===== src/rtl/alu_exec_seq_pkg.sv =====
// Shared ALUOp encodings and small helpers for the execute-stage ALU.
// The encodings mirror the ALU control decoder output and must not drift from it.
package alu_exec_seq_pkg;

  localparam logic [3:0] ALU_ADD  = 4'h0;
  localparam logic [3:0] ALU_SUB  = 4'h1;
  localparam logic [3:0] ALU_SLL  = 4'h2;
  localparam logic [3:0] ALU_SLT  = 4'h3;
  localparam logic [3:0] ALU_SLTU = 4'h4;
  localparam logic [3:0] ALU_XOR  = 4'h5;
  localparam logic [3:0] ALU_SRL  = 4'h6;
  localparam logic [3:0] ALU_OR   = 4'h7;
  localparam logic [3:0] ALU_AND  = 4'h8;
  localparam logic [3:0] ALU_SRA  = 4'h9;
  localparam logic [3:0] ALU_PASS = 4'hA;
  localparam logic [3:0] ALU_NOP  = 4'hB;

  // Comparison flags captured at accept, published when the result is.
  typedef struct packed {
    logic lt;
    logic ltu;
  } cmp_flags_t;

  function automatic logic op_is_shift(input logic [3:0] op);
    return (op == ALU_SLL) || (op == ALU_SRL) || (op == ALU_SRA);
  endfunction

  function automatic logic op_is_defined(input logic [3:0] op);
    return op <= ALU_NOP;
  endfunction

endpackage


===== src/rtl/alu_shift_iter.sv =====
// Iterative shifter: one bit per cycle, down-counter on the shift amount, done strobe
// asserted during the cycle whose edge performs the final shift.
module alu_shift_iter #(
  parameter int unsigned XLEN    = 32,
  parameter int unsigned SHAMT_W = $clog2(XLEN)
) (
  input  logic               clk,
  input  logic               rst,
  input  logic               start,
  input  logic               kill,
  input  logic               left,
  input  logic               arith,
  input  logic [XLEN-1:0]    data_in,
  input  logic [SHAMT_W-1:0] shamt,
  output logic               done,
  output logic [XLEN-1:0]    data_out
);

  logic [XLEN-1:0]    sh_q;
  logic [SHAMT_W-1:0] cnt_q;
  logic               active_q;
  logic               left_q;
  logic               arith_q;
  logic [XLEN-1:0]    shifted;

  // Arithmetic right shifts keep replicating the MSB, which is the sign captured at load.
  always_comb begin
    shifted = sh_q;
    if (left_q) begin
      shifted = {sh_q[XLEN-2:0], 1'b0};
    end else begin
      shifted = {arith_q & sh_q[XLEN-1], sh_q[XLEN-1:1]};
    end
  end

  assign done     = active_q && (cnt_q == SHAMT_W'(1));
  assign data_out = shifted;

  always_ff @(posedge clk or posedge rst) begin
    if (rst) begin
      sh_q     <= '0;
      cnt_q    <= '0;
      active_q <= 1'b0;
      left_q   <= 1'b0;
      arith_q  <= 1'b0;
    end else if (kill) begin
      active_q <= 1'b0;
    end else if (start) begin
      sh_q     <= data_in;
      cnt_q    <= shamt;
      left_q   <= left;
      arith_q  <= arith;
      active_q <= (shamt != '0);
    end else if (active_q) begin
      sh_q  <= shifted;
      cnt_q <= cnt_q - SHAMT_W'(1);
      if (done) begin
        active_q <= 1'b0;
      end
    end
  end

endmodule


===== src/rtl/alu_exec_seq.sv =====
// Execute-stage ALU with valid/ready request and result handshakes; shifts run
// iteratively, everything else completes in one cycle.
module alu_exec_seq
  import alu_exec_seq_pkg::*;
#(
  parameter int unsigned XLEN    = 32,
  parameter int unsigned SHAMT_W = $clog2(XLEN)
) (
  input  logic            clk,
  input  logic            rst,
  input  logic            in_valid,
  output logic            in_ready,
  input  logic [3:0]      alu_op,
  input  logic [XLEN-1:0] src_a,
  input  logic [XLEN-1:0] src_b,
  input  logic            flush,
  output logic            out_valid,
  input  logic            out_ready,
  output logic [XLEN-1:0] result,
  output logic            zero,
  output logic            lt,
  output logic            ltu,
  output logic            op_err,
  output logic            busy
);

  localparam logic [1:0] ST_IDLE  = 2'd0;
  localparam logic [1:0] ST_SHIFT = 2'd1;
  localparam logic [1:0] ST_DONE  = 2'd2;

  logic [1:0]         state_q;
  logic [XLEN-1:0]    result_q;
  logic               zero_q;
  logic               lt_q;
  logic               ltu_q;
  logic               op_err_q;
  cmp_flags_t         pend_q;

  logic               accept;
  logic               is_shift;
  logic [SHAMT_W-1:0] shamt;
  logic               lt_now;
  logic               ltu_now;
  logic [XLEN-1:0]    alu_res;
  logic               sh_done;
  logic [XLEN-1:0]    sh_result;

  assign in_ready  = (state_q == ST_IDLE) && !flush;
  assign accept    = in_valid && in_ready;
  assign out_valid = (state_q == ST_DONE);
  assign busy      = (state_q != ST_IDLE);
  assign result    = result_q;
  assign zero      = zero_q;
  assign lt        = lt_q;
  assign ltu       = ltu_q;
  assign op_err    = op_err_q;

  assign is_shift = op_is_shift(alu_op);
  assign shamt    = src_b[SHAMT_W-1:0];
  assign lt_now   = $signed(src_a) < $signed(src_b);
  assign ltu_now  = src_a < src_b;

  // Shift ops yield src_a here so a zero shift amount completes in one cycle like any other op.
  always_comb begin
    alu_res = '0;
    case (alu_op)
      ALU_ADD:  alu_res = src_a + src_b;
      ALU_SUB:  alu_res = src_a - src_b;
      ALU_SLL,
      ALU_SRL,
      ALU_SRA:  alu_res = src_a;
      ALU_SLT:  alu_res = {{(XLEN-1){1'b0}}, lt_now};
      ALU_SLTU: alu_res = {{(XLEN-1){1'b0}}, ltu_now};
      ALU_XOR:  alu_res = src_a ^ src_b;
      ALU_OR:   alu_res = src_a | src_b;
      ALU_AND:  alu_res = src_a & src_b;
      ALU_PASS: alu_res = src_b;
      ALU_NOP:  alu_res = '0;
      default:  alu_res = '0;
    endcase
  end

  alu_shift_iter #(
    .XLEN    (XLEN),
    .SHAMT_W (SHAMT_W)
  ) u_shift (
    .clk      (clk),
    .rst      (rst),
    .start    (accept && is_shift),
    .kill     (flush),
    .left     (alu_op == ALU_SLL),
    .arith    (alu_op == ALU_SRA),
    .data_in  (src_a),
    .shamt    (shamt),
    .done     (sh_done),
    .data_out (sh_result)
  );

  // Visible result/flags only change on entry to DONE, so a flush leaves the last ones intact.
  always_ff @(posedge clk or posedge rst) begin
    if (rst) begin
      state_q  <= ST_IDLE;
      result_q <= '0;
      zero_q   <= 1'b0;
      lt_q     <= 1'b0;
      ltu_q    <= 1'b0;
      op_err_q <= 1'b0;
      pend_q   <= '0;
    end else if (flush) begin
      state_q <= ST_IDLE;
    end else begin
      case (state_q)
        ST_IDLE: begin
          if (accept) begin
            if (is_shift && (shamt != '0)) begin
              pend_q  <= '{lt: lt_now, ltu: ltu_now};
              state_q <= ST_SHIFT;
            end else begin
              result_q <= alu_res;
              zero_q   <= (alu_res == '0);
              lt_q     <= lt_now;
              ltu_q    <= ltu_now;
              op_err_q <= !op_is_defined(alu_op);
              state_q  <= ST_DONE;
            end
          end
        end
        ST_SHIFT: begin
          if (sh_done) begin
            result_q <= sh_result;
            zero_q   <= (sh_result == '0);
            lt_q     <= pend_q.lt;
            ltu_q    <= pend_q.ltu;
            op_err_q <= 1'b0;
            state_q  <= ST_DONE;
          end
        end
        ST_DONE: begin
          if (out_ready) begin
            state_q <= ST_IDLE;
          end
        end
        default: state_q <= ST_IDLE;
      endcase
    end
  end

endmodule

===== config.mk =====
export PLATFORM = asap7
export DESIGN_NAME = alu_exec_seq
export DESIGN_NICKNAME = d
export VERILOG_FILES = /design/src/rtl/alu_exec_seq_pkg.sv /design/src/rtl/alu_shift_iter.sv /design/src/rtl/alu_exec_seq.sv
export SDC_FILE = /design/constraint.sdc
export NUM_CORES = 1
export LEC_CHECK = 0
export BUFFER_PORTS_ARGS = -buffer_cell BUFx4_ASAP7_75t_R
export CAP_MARGIN = 20
export CORE_AREA = 1 1 20.8 17.1
export CORNER = BC
export DETAILED_ROUTE_END_ITERATION = 7
export DIE_AREA = 0 0 21.8 18.1
export PLACE_DENSITY = 0.74
export REMOVE_ABC_BUFFERS = 1
export SYNTH_ARGS = -nofsm -noshare
export SYNTH_HDL_FRONTEND = slang
export SYNTH_SLANG_ARGS = --single-unit
export TNS_END_PERCENT = 10

===== constraint.sdc =====
# times in ps, capacitances in fF
create_clock -name clk -period 560 [get_ports clk]
set_input_delay 84 -clock clk [delete_from_list [all_inputs] [get_ports clk]]
set_output_delay 84 -clock clk [all_outputs]
set_load 0.5 [all_outputs]

==> results.tsv, run 1 <==
stage	metric	value	unit
finish	synthesis-to-finish area growth	6.25	%
floorplan	placeable core region	315	sq um
clock_network	Setup Fix Bufs, Post-CTS	0	
route	vias per cell	9.13	
floorplan	starting density of the core	54.0	%
route	DRC violations left	0	
power	total design power	1.16	mW
placement	Post-DP HPWL	3.68	mm
logic_synthesis	yosys warns	1	
power	worst ir drop on vdd	2.69	mV
power	power per standard cell area	6400	nW/um^2
min_path	path category of the worst min-delay check	reg2reg	
finish	number of diodes added for antenna fixing	0	
critical_path	worst setup path category	in2reg	
critical_path	startpoint of the most critical register-to-register path	state_q[0]$_DFFE_PP0P_	
timing	minimum clock period	446	ps
clock_network	post_cts resized	0	
min_path	worst min-delay path startpoint	result[1]$_DFFE_PP0P_	
power	relative contribution of combinational cells to total power	57.7	%
grt	largest net degree at the start of global routing	46	
timing	FMAX	2240	MHz
power	fraction of power consumed by sequential logic	30.2	%
logic_synthesis	async set-reset flop share out of synthesis	100	%
route	length of the first detailed-routing pass in iterations	5	
power	part of the total power dissipated in the clock network	12.1	%
logic_synthesis	total standard cell area after synthesis	170	sq um
logic_synthesis	combinational family with the most area after synthesis	compound AO/OA/AOI/OAI gates	
timing	headroom to the max-slew limit	32.1	%
timing	setup repair after global routing missed its margin	false	
clock_network	CTS max path bufs	2	
timing	setup ws final	114	ps
power	total net switching power	457	uW
clock_network	CTS Root Buffer Type	BUFx4_ASAP7_75t_R	
critical_path	Reg2Reg Setup Slack	203	ps
outcome	outcome	finished clean	
power	internal power contribution	699	uW
grt	vias in the first global route	12830	
floorplan	row count	59	
logic_synthesis	sequential area share after synthesis	17.8	%
critical_path	Crit path largest cell delay	43	ps
route	Routed Wire Length	4.82	mm
critical_path	length in cells of the worst reg-to-reg path	10	
grt	global-route wire length before repair	7.18	mm
timing	crit share post-route	79.7	%
critical_path	type of destination of the critical path	register	
grt	total global routing track utilization	14.3	%
floorplan	width of the die	21.8	um
finish	share of layout cells above drive strength 1	41.4	%
logic_synthesis	parity-gate share of the synthesized area counting xor and xnor cells	7.47	%
timing	slew at the pin closest to its max-slew limit	217	ps
floorplan	die outline height	18.1	um
logic_synthesis	Syn Area/Cell	0.118	sq um
critical_path	series of cell instances along the critical path	BUFx4 -> XOR2x2 -> NOR2x1 -> AO32x1 -> AO21x1 -> AO221x1 -> AOI21x1 -> OAI21x1 -> INVx1 -> MAJx2 -> MAJx2 -> FAx1 -> AO222x2 -> AO21x1 -> AOI21x1 -> AND5x1 -> AND4x1 -> AO221x2	
logic_synthesis	Netlist cell types	58	
route	number of DRC violations after detailed-routing iteration 0	450	
timing	Total Negative Setup Slacks	0	ps
critical_path	master of the slowest instance on the critical path	XOR2x2_ASAP7_75t_R	
logic_synthesis	register bit count reported by yosys	80	
timing	worst clock skew	3.55	ps
placement	post-placement cell count	1637	
clock_network	clock sink count	80	
clock_network	hold buffer count at CTS	0	
flow_run	max capacitance violation total	0	
min_path	sink of the worst hold path	result[1]$_DFFE_PP0P_	
floorplan	# IOs	112	
power	switching fraction of total power	39.5	%
placement	worst setup timing slack at the placement stage	70.2	ps
floorplan	Total Die Area	395	sq um
clock_network	clock-pin slew reported for the worst setup and hold paths after clock tree synthesis	18	ps
min_path	worst hold path stage count	1	
placement	Port Buf Inserts	111	
critical_path	data required time of the worst path	593	ps
critical_path	element type at the critical path start	input port	
timing	Max Slew Vio Count	0	
route	total via count after detailed routing	15087	
clock_network	number of buffers created by CTS	9	
route	antenna violation net count after detailed routing	0	
critical_path	WP data arrival	480	ps
critical_path	highest fanout seen on the critical path	13	
clock_network	Clock H-tree levels	3	
timing	final setup violation count	0	
placement	weighted congestion reported at the end of routability-driven placement	0.637	
route	DR WL/cell	2.92	um
critical_path	worst flop-to-flop path endpoint	zero$_DFFE_PP0P_	
logic_synthesis	adder-cell area share of the yosys netlist	4.45	%
finish	layout net count	1606	
finish	final cell count without fillers	1653	
clock_network	insertion delay to the later sink of the worst-skew pair	49	ps
clock_network	TritonCTS clock tree	done	
logic_synthesis	area fraction in compound gates after synthesis	37.9	%
logic_synthesis	number of instances in the synthesized netlist	1441	
timing	total count of hold-check failures in the final report	0	
grt	Congestion Overflow GR	0	
logic_synthesis	most common flop cell mapped by yosys	DFFASRHQNx1_ASAP7_75t_R	
power	Leak	113	nW
logic_synthesis	area fraction in and, or, nand and nor cells after synthesis	22.7	%
==> per-layer routing <==
layer  track usage [%]  wire, um
M2                35.5      1660
M3                27.4      2220
M4                4.76       818
M6                   0         0
M5                2.43       127
M7                   0         0
==> flip-flops by register name (all words and copies together) (netlist names) <==
register and cells:
op_err 1, u_shift.sh_q 32, u_shift.cnt_q 5, pend_q 2, u_shift.active_q 1, u_shift.arith_q 1
state_q 2, zero 1, ltu 1, u_shift.left_q 1, result 32, lt 1
==> cell families (layout without fill, tap and decap cells) <==
family | Yosys count | after routing
DFF | 80 | 80
xor gates and xnor gates | 79 | 79
adders and majority gates | 56 | 56
buffers and inverters | 258 | 273
and+or+nand+nor | 419 | 419
other | 1 | 80
AOI/OAI and AO/OA | 548 | 548
==> worst max-delay path, delay by kind of cell <==
family / cells / cell delay [ps]
buffers and inverters: 2 / 30
and+or+nand+nor: 3 / 73
adders and majority gates: 3 / 65
AOI/OAI and AO/OA: 9 / 178
xor gates and xnor gates: 1 / 43
==> stage by stage <==
stage                     util [%]  instance area, sq um  hold slack [ps]
final                         57.4                   181             39.1
after global placement        56.8                   179             38.4
after global routing          57.4                   181             40.6
after CTS                     57.4                   181             39.0
after detailed placement      56.8                   179             38.9
after floorplan                  -                   163             36.9
==> cell type report <==
type,count,area (sq um)
clock inverters,4,0.335
well taps,118,3.44
multi-input cells,1102,123
clock buffers,12,1.34
tie cells,80,3.50
repair buffers,127,12.7
fillers,1761,134
inverters,130,5.73
flip-flops and latches,80,30.3
==> cells in the final DEF (no fill, tap or decap), types with 13 or more instances in the layout <==
master / Yosys / routed
OAI21x1_ASAP7_75t_R: 20 / 20
NOR2x1_ASAP7_75t_R: 35 / 35
DFFASRHQNx1_ASAP7_75t_R: 80 / 80
XNOR2x2_ASAP7_75t_R: 43 / 43
AO22x1_ASAP7_75t_R: 28 / 28
AO21x1_ASAP7_75t_R: 166 / 166
AO221x1_ASAP7_75t_R: 14 / 14
AOI221x1_ASAP7_75t_R: 13 / 13
OR3x1_ASAP7_75t_R: 30 / 30
OR2x2_ASAP7_75t_R: 30 / 30
AOI22x1_ASAP7_75t_R: 13 / 13
XOR2x2_ASAP7_75t_R: 34 / 34
TIEHIx1_ASAP7_75t_R: 1 / 80
OA22x2_ASAP7_75t_R: 13 / 13
BUFx3_ASAP7_75t_R: 7 / 16
AO32x1_ASAP7_75t_R: 25 / 25
AOI21x1_ASAP7_75t_R: 73 / 73
AND3x1_ASAP7_75t_R: 43 / 43
MAJx2_ASAP7_75t_R: 53 / 53
INVx1_ASAP7_75t_R: 128 / 127
OA21x2_ASAP7_75t_R: 57 / 57
NAND2x1_ASAP7_75t_R: 68 / 68
BUFx4_ASAP7_75t_R: 1 / 120
OR4x1_ASAP7_75t_R: 18 / 18
AND4x1_ASAP7_75t_R: 26 / 26
AND2x2_ASAP7_75t_R: 139 / 139
OA211x2_ASAP7_75t_R: 68 / 68
==> power groups by stage <==
| stage | logic (mW) | clock network (mW) | registers, mW |
|---|---|---|---|
| global placement | 0.653 | 0 | 0.353 |
| CTS | 0.659 | 0.139 | 0.348 |
| detailed placement | 0.658 | 0 | 0.354 |
| floorplan | 0.484 | 0 | 0.352 |
| global route | 0.689 | 0.145 | 0.352 |
| finish | 0.666 | 0.140 | 0.349 |
==> synth_stat cells (3+ instances only) <==
master,number,area [sq um]
AO31x2_ASAP7_75t_R,8,1.87
AO33x2_ASAP7_75t_R,9,1.31
AO21x2_ASAP7_75t_R,3,0.306
OA21x2_ASAP7_75t_R,57,5.82
AO22x1_ASAP7_75t_R,28,3.67
BUFx8_ASAP7_75t_R,3,0.525
AO221x1_ASAP7_75t_R,14,2.04
AO21x1_ASAP7_75t_R,166,14.5
OA211x2_ASAP7_75t_R,68,7.93
NAND2x1_ASAP7_75t_R,68,5.95
FAx1_ASAP7_75t_R,3,0.612
NAND3x1_ASAP7_75t_R,4,0.642
XNOR2x2_ASAP7_75t_R,43,6.90
BUFx2_ASAP7_75t_R,102,7.44
AND3x1_ASAP7_75t_R,43,3.76
AOI221x1_ASAP7_75t_R,13,2.65
OR4x1_ASAP7_75t_R,18,1.84
OAI21x1_ASAP7_75t_R,20,2.33
OA33x2_ASAP7_75t_R,11,1.60
AND4x1_ASAP7_75t_R,26,2.65
AOI21x1_ASAP7_75t_R,73,8.51
MAJx2_ASAP7_75t_R,53,6.95
OR5x1_ASAP7_75t_R,8,0.933
AND2x2_ASAP7_75t_R,139,12.2
AND5x1_ASAP7_75t_R,9,1.05
DFFASRHQNx1_ASAP7_75t_R,80,30.3
NOR2x1_ASAP7_75t_R,35,3.06
OR2x2_ASAP7_75t_R,30,2.62
AO211x2_ASAP7_75t_R,3,0.700
AOI211x1_ASAP7_75t_R,10,1.75
XOR2x2_ASAP7_75t_R,34,5.45
INVx1_ASAP7_75t_R,128,5.60
AOI22x1_ASAP7_75t_R,13,1.90
AO32x1_ASAP7_75t_R,25,2.92
BUFx3_ASAP7_75t_R,7,0.612
OR3x1_ASAP7_75t_R,30,2.62
OA22x2_ASAP7_75t_R,13,1.90
OA31x2_ASAP7_75t_R,6,1.31
OAI22x1_ASAP7_75t_R,3,0.437
BUFx6f_ASAP7_75t_R,9,1.31
BUFx4f_ASAP7_75t_R,5,0.583
==> how the worst max path moves through the flow <==
stage,start,endpoint
after CTS,src_a[12],zero$_DFFE_PP0P_
final,src_a[12],zero$_DFFE_PP0P_
after detailed placement,src_a[12],zero$_DFFE_PP0P_
after global placement,src_a[12],zero$_DFFE_PP0P_
after floorplan,alu_op[1],zero$_DFFE_PP0P_
after global routing,src_a[12],zero$_DFFE_PP0P_
Note: power is estimated with default switching activity, not from simulation.
==> run 2: changes to the inputs <==
==> constraint.sdc (replaced) <==
# times in ps, capacitances in fF
create_clock -name clk -period 440 [get_ports clk]
set_input_delay 66 -clock clk [delete_from_list [all_inputs] [get_ports clk]]
set_output_delay 66 -clock clk [all_outputs]
set_load 0.5 [all_outputs]
==> run 2 against run 1 <==
- non-clock buffer count is 89 higher
- critical path depth stayed put
- first-iteration DRC count is 9.8% higher
- design area is 4.4% higher
- wire length is 1.5% higher
==> results.tsv, run 2 (synthesis gave the netlist of run 1 again) <==
stage	metric	value	unit
route	antenna violation net count after detailed routing	0	
placement	weighted congestion reported at the end of routability-driven placement	0.633	
timing	crit share post-route	88.8	%
route	Routed M4 length	878	um
floorplan	die outline height	18.1	um
finish	number of diodes added for antenna fixing	0	
placement	Port Buf Inserts	111	
timing	minimum clock period	391	ps
clock_network	post_cts resized	0	
route	total M3 wirelength after detailed routing	2.26	mm
clock_network	Clock H-tree levels	3	
critical_path	highest fanout seen on the critical path	4	
timing	setup repair after global routing missed its margin	false	
floorplan	starting density of the core	54.0	%
critical_path	data required time of the worst path	475	ps
critical_path	worst flop-to-flop path endpoint	u_shift.sh_q[2]$_DFFE_PP0P_	
route	number of DRC violations after detailed-routing iteration 0	494	
timing	setup ws final	49.2	ps
power	worst ir drop on vdd	3.07	mV
critical_path	length in cells of the worst reg-to-reg path	9	
clock_network	insertion delay to the later sink of the worst-skew pair	49	ps
finish	most common cell after layout, fill and taps aside	AO21x1_ASAP7_75t_R	
clock_network	number of buffers created by CTS	9	
critical_path	element type at the critical path start	input port	
flow_run	max capacitance violation total	0	
timing	headroom to the max-slew limit	32.6	%
floorplan	row count	59	
clock_network	hold buffer count at CTS	0	
timing	worst clock skew	3.37	ps
placement	Post-DP HPWL	3.83	mm
timing	total count of hold-check failures in the final report	0	
placement	cell area after placement	187	sq um
floorplan	Total Die Area	395	sq um
clock_network	CTS max path bufs	2	
finish	synthesis-to-finish area growth	11.0	%
timing	slew at the pin closest to its max-slew limit	216	ps
critical_path	WP data arrival	426	ps
floorplan	placeable core region	315	sq um
critical_path	startpoint of the most critical register-to-register path	state_q[0]$_DFFE_PP0P_	
clock_network	clock-pin slew reported for the worst setup and hold paths after clock tree synthesis	19	ps
power	total net switching power	588	uW
power	relative contribution of combinational cells to total power	58.4	%
power	switching fraction of total power	39.0	%
critical_path	Crit path largest cell delay	31	ps
grt	vias in the first global route	13277	
finish	layout net count	1695	
critical_path	series of cell instances along the critical path	BUFx4 -> XOR2x2 -> NOR2x1 -> AO32x1 -> AO21x1 -> AO221x1 -> AOI21x1 -> OAI21x1 -> INVx1 -> MAJx2 -> MAJx2 -> FAx1 -> AO222x2 -> AO21x1 -> AOI21x1 -> AND5x1 -> AND4x1 -> AO221x2	
critical_path	worst setup path endpoint	zero$_DFFE_PP0P_	
critical_path	Reg2Reg Setup Slack	92	ps
clock_network	TritonCTS clock tree	done	
finish	top library cells by usage in the layout, fill and taps aside	AO21x1_ASAP7_75t_R (166), AND2x2_ASAP7_75t_R (139), INVx1_ASAP7_75t_R (127), BUFx4_ASAP7_75t_R (120), BUFx3_ASAP7_75t_R (102)	
route	vias per cell	8.84	
grt	largest net degree at the start of global routing	53	
route	DRC violations left	0	
timing	worst hold margin	35.6	ps
critical_path	type of destination of the critical path	register	
power	Leak	119	nW
power	part of the total power dissipated in the clock network	12.2	%
timing	FMAX	2560	MHz
finish	final cell area excluding filler cells	189	sq um
clock_network	clock sink count	80	
critical_path	master of the slowest instance on the critical path	AO32x1_ASAP7_75t_R	
clock_network	Setup Fix Bufs, Post-CTS	0	
route	WL M2	1.62	mm
critical_path	worst setup path category	in2reg	
grt	total global routing track utilization	14.6	%
finish	fillers	1838	
power	internal power contribution	920	uW
floorplan	width of the die	21.8	um
critical_path	beginning of the critical path	src_b[11]	
route	Routed Wire Length	4.89	mm
outcome	outcome	finished clean	
route	length of the first detailed-routing pass in iterations	6	
floorplan	# IOs	112	
min_path	path category of the worst min-delay check	in2reg	
placement	worst setup timing slack at the placement stage	2.33	ps
timing	Max Slew Vio Count	0	
grt	global-route wire length before repair	7.34	mm
power	power per standard cell area	8000	nW/um^2
route	total via count after detailed routing	15397	
finish	share of layout cells above drive strength 1	44.6	%
min_path	worst hold path stage count	3	
clock_network	CTS Root Buffer Type	BUFx4_ASAP7_75t_R	
grt	Congestion Overflow GR	0	
power	fraction of power consumed by sequential logic	29.4	%
route	DR WL/cell	2.81	um
timing	final setup violation count	0	
run 2: changes by cell type in the layout (fill, tap and decap cells not counted):
cell                before  now
BUFx12_ASAP7_75t_R       0    1
BUFx3_ASAP7_75t_R       16  102
BUFx6f_ASAP7_75t_R       0    3
BUFx8_ASAP7_75t_R        2    1
INVx3_ASAP7_75t_R        1    2
INVx4_ASAP7_75t_R        3    2
run 2: worst min-delay path by stage:
stage | startpoint | endpoint | slack (ps)
floorplan | result[1]$_DFFE_PP0P_ | result[1]$_DFFE_PP0P_ | 37
global placement | result[1]$_DFFE_PP0P_ | result[1]$_DFFE_PP0P_ | 38
detailed placement | u_shift.sh_q[0]$_DFFE_PP0P_ | u_shift.sh_q[0]$_DFFE_PP0P_ | 39
CTS | out_ready | state_q[1]$_DFFE_PP0P_ | 34
global route | out_ready | state_q[1]$_DFFE_PP0P_ | 33
finish | out_ready | state_q[1]$_DFFE_PP0P_ | 36
run 2: metal layers:
metal | global-route usage [%] | vias up | part of all wire, %
M1 | - | 5490 | -
M2 | 35.8 | 8152 | 33
M3 | 28.1 | 1566 | 46
M4 | 5.00 | 179 | 18
M5 | 2.74 | 6 | 2.8
M6 | 0 | 4 | 0.020
M7 | 0 | - | 0.020
run 2: metrics by stage:
stage	setup TNS [ps]	util [%]	instances	power [mW]
floorplan	-1222	-	1392	1.06
global placement	0	59.4	1726	1.31
detailed placement	0	59.4	1726	1.32
CTS	0	59.9	1742	1.50
global route	0	59.9	1742	1.55
finish	0	59.9	1742	1.51
run 2: critical path: cells and delay by family:
kind,cells,cell delay [ps]
buffers and inverters,2,27
XOR/XNOR,1,27
adder cells (fa/ha/maj),3,64
AO/OA/AOI/OAI,9,178
AND/OR/NAND/NOR,3,61
run 2: power groups by stage:
stage	Clock, mW	Sequential, mW	Combinational [mW]
after floorplan	0	0.448	0.616
after global placement	0	0.449	0.863
after detailed placement	0	0.451	0.871
after CTS	0.183	0.443	0.872
after global routing	0.192	0.448	0.911
final	0.184	0.444	0.880
run 2: final cells by class:
class	count	area (sq um)	share of cell area (%)
tap	118	3.44	1.82
multi-input combinational	1102	123	65.3
clock inverter	4	0.321	0.170
timing repair buffer	216	20.7	11.0
clock buffer	12	1.40	0.742
sequential	80	30.3	16.1
tie	80	3.50	1.86
inverter	130	5.73	3.04
==> run 3: changes to the inputs <==
--- a/config.mk
+++ b/config.mk
@@ -7,11 +7,11 @@
 export LEC_CHECK = 0
 export BUFFER_PORTS_ARGS = -buffer_cell BUFx4_ASAP7_75t_R
 export CAP_MARGIN = 20
-export CORE_AREA = 1 1 20.8 17.1
+export CORE_AREA = 1 1 19.7 16.2
 export CORNER = BC
 export DETAILED_ROUTE_END_ITERATION = 7
-export DIE_AREA = 0 0 21.8 18.1
-export PLACE_DENSITY = 0.74
+export DIE_AREA = 0 0 20.7 17.2
+export PLACE_DENSITY = 0.82
 export REMOVE_ABC_BUFFERS = 1
 export SYNTH_ARGS = -nofsm -noshare
 export SYNTH_HDL_FRONTEND = slang
==> run 3 against run 2 <==
- combinational power hardly changed
- cell count is 1.2% lower
- critical path depth stayed put
- clock skew is 0.17 ps higher
- fmax is 1.6% lower
- largest power group unchanged
- design area is 0.91% lower
- critical endpoint unchanged
- sequential power hardly changed
- critical path type unchanged
- clock-buffer cell count stayed put
- utilization is 6.4 points higher
- total power is 1.5% lower
==> results.tsv, run 3 (synthesis gave the netlist of run 1 again) <==
stage	metric	value	unit
min_path	path category of the worst min-delay check	in2reg	
floorplan	width of the die	20.7	um
finish	synthesis-to-finish area growth	9.95	%
finish	top library cells by usage in the layout, fill and taps aside	AO21x1_ASAP7_75t_R (166), AND2x2_ASAP7_75t_R (139), INVx1_ASAP7_75t_R (127), BUFx4_ASAP7_75t_R (120), BUFx3_ASAP7_75t_R (89)	
route	number of DRC violations after detailed-routing iteration 0	445	
timing	final setup violation count	0	
timing	setup repair after global routing missed its margin	false	
timing	FMAX	2520	MHz
finish	share of layout cells above drive strength 1	44.1	%
grt	total global routing track utilization	15.8	%
floorplan	die outline height	17.2	um
route	total via count after detailed routing	15522	
power	power per standard cell area	7950	nW/um^2
clock_network	number of buffers created by CTS	9	
route	DR WL/cell	2.79	um
clock_network	Setup Fix Bufs, Post-CTS	0	
power	worst ir drop on vdd	3.45	mV
timing	headroom to the max-slew limit	32.4	%
floorplan	# IOs	112	
grt	vias in the first global route	13359	
grt	largest net degree at the start of global routing	44	
finish	fillers	1571	
clock_network	CTS max path bufs	2	
timing	Max Slew Vio Count	0	
placement	Port Buf Inserts	111	
timing	total count of hold-check failures in the final report	0	
clock_network	TritonCTS clock tree	done	
floorplan	row count	56	
finish	layout net count	1681	
route	vias per cell	9.02	
route	antenna violation net count after detailed routing	0	
finish	most common cell after layout, fill and taps aside	AO21x1_ASAP7_75t_R	
route	Routed Wire Length	4.80	mm
placement	Post-DP HPWL	3.72	mm
grt	global-route wire length before repair	7.23	mm
outcome	outcome	finished clean	
critical_path	type of destination of the critical path	register	
placement	weighted congestion reported at the end of routability-driven placement	0.667	
timing	worst clock skew	3.54	ps
floorplan	starting density of the core	60.3	%
critical_path	data required time of the worst path	473	ps
critical_path	highest fanout seen on the critical path	4	
clock_network	insertion delay to the later sink of the worst-skew pair	48	ps
finish	share of the core filled with cells in the final layout	66.4	%
critical_path	element type at the critical path start	input port	
clock_network	hold buffer count at CTS	0	
power	total design power	1.49	mW
critical_path	worst setup path category	in2reg	
clock_network	clock sink count	80	
critical_path	WP data arrival	430	ps
power	Leak	118	nW
clock_network	CTS Root Buffer Type	BUFx4_ASAP7_75t_R	
timing	crit share post-route	90.2	%
finish	number of diodes added for antenna fixing	0	
clock_network	clock-pin slew reported for the worst setup and hold paths after clock tree synthesis	19	ps
clock_network	post_cts resized	0	
flow_run	max capacitance violation total	0	
floorplan	Total Die Area	356	sq um
route	DRC violations left	0	
timing	slew at the pin closest to its max-slew limit	216	ps
timing	minimum clock period	397	ps
route	length of the first detailed-routing pass in iterations	4	
grt	Congestion Overflow GR	0	
floorplan	placeable core region	282	sq um
clock_network	Clock H-tree levels	3	
-- run 3: per-stage QoR --
stage,TNS (ps),area (sq um),worst slack [ps],hold slack (ps),instances
2_1_floorplan,-1222,163,-87.8,36.9,1392
3_3_place_gp,0,185,2.84,39.3,1706
3_5_place_dp,-1.85,185,-1.85,39.6,1706
4_1_cts,0,187,47.0,35.6,1721
5_1_grt,0,187,36.2,35.2,1721
6_report,0,187,43.0,35.8,1721
-- run 3: worst paths after layout --
path	start	endpoint	slack [ps]	cells after the start
worst min-delay path	out_ready	state_q[1]$_DFFE_PP0P_	36	3
worst max register to register	u_shift.cnt_q[0]$_DFFE_PP0P_	zero$_DFFE_PP0P_	110	11
min in group asynchronous	rst	result[30]$_DFFE_PP0P_	51	2
worst min register to register	result[28]$_DFFE_PP0P_	result[28]$_DFFE_PP0P_	40	1
max in group asynchronous	rst	result[3]$_DFFE_PP0P_	288	3
worst max-delay path	src_b[16]	zero$_DFFE_PP0P_	43	18
-- run 3: cell type report --
cell class / instances / area, sq um / area share, %
timing repair buffer: 202 / 19.4 / 10.4
clock inverter: 3 / 0.219 / 0.117
inverter: 130 / 5.73 / 3.07
multi-input combinational: 1102 / 123 / 65.9
clock buffer: 12 / 1.24 / 0.663
tie: 80 / 3.50 / 1.87
tap: 112 / 3.27 / 1.75
sequential: 80 / 30.3 / 16.2
-- run 3: critical path, cell delays in order --
cell and delay (ps):
BUFx4_ASAP7_75t_R 17, XNOR2x2_ASAP7_75t_R 24, AND4x1_ASAP7_75t_R 31, AND3x1_ASAP7_75t_R 27, NAND2x1_ASAP7_75t_R 11, OAI21x1_ASAP7_75t_R 14
AOI21x1_ASAP7_75t_R 13, OAI21x1_ASAP7_75t_R 14, INVx1_ASAP7_75t_R 9, MAJx2_ASAP7_75t_R 20, MAJx2_ASAP7_75t_R 21, FAx1_ASAP7_75t_R 28
AO222x2_ASAP7_75t_R 31, AO21x1_ASAP7_75t_R 18, AOI21x1_ASAP7_75t_R 11, AND5x1_ASAP7_75t_R 30, AND4x1_ASAP7_75t_R 22, AO221x2_ASAP7_75t_R 21
-- run 3: per-layer routing --
metal / GRT usage (%) / part of all wire, % / wire (um) / vias up
M2: 38.1 / 30 / 1460 / 8191
M6: 0 / 0.062 / 3 / 0
M1: - / - / - / 5461
M5: 2.84 / 2.8 / 134 / 4
M7: 0 / 0 / 0 / -
M3: 30.4 / 47 / 2240 / 1696
M4: 5.93 / 20 / 958 / 170
-- run 3: report_power, final --
part | switching, mW | internal [mW] | leakage, nW | total [mW]
clock | 0.0953 | 0.0684 | 1.07 | 0.164
combinational | 0.417 | 0.459 | 107 | 0.877
sequential | 0.0703 | 0.375 | 9.73 | 0.445
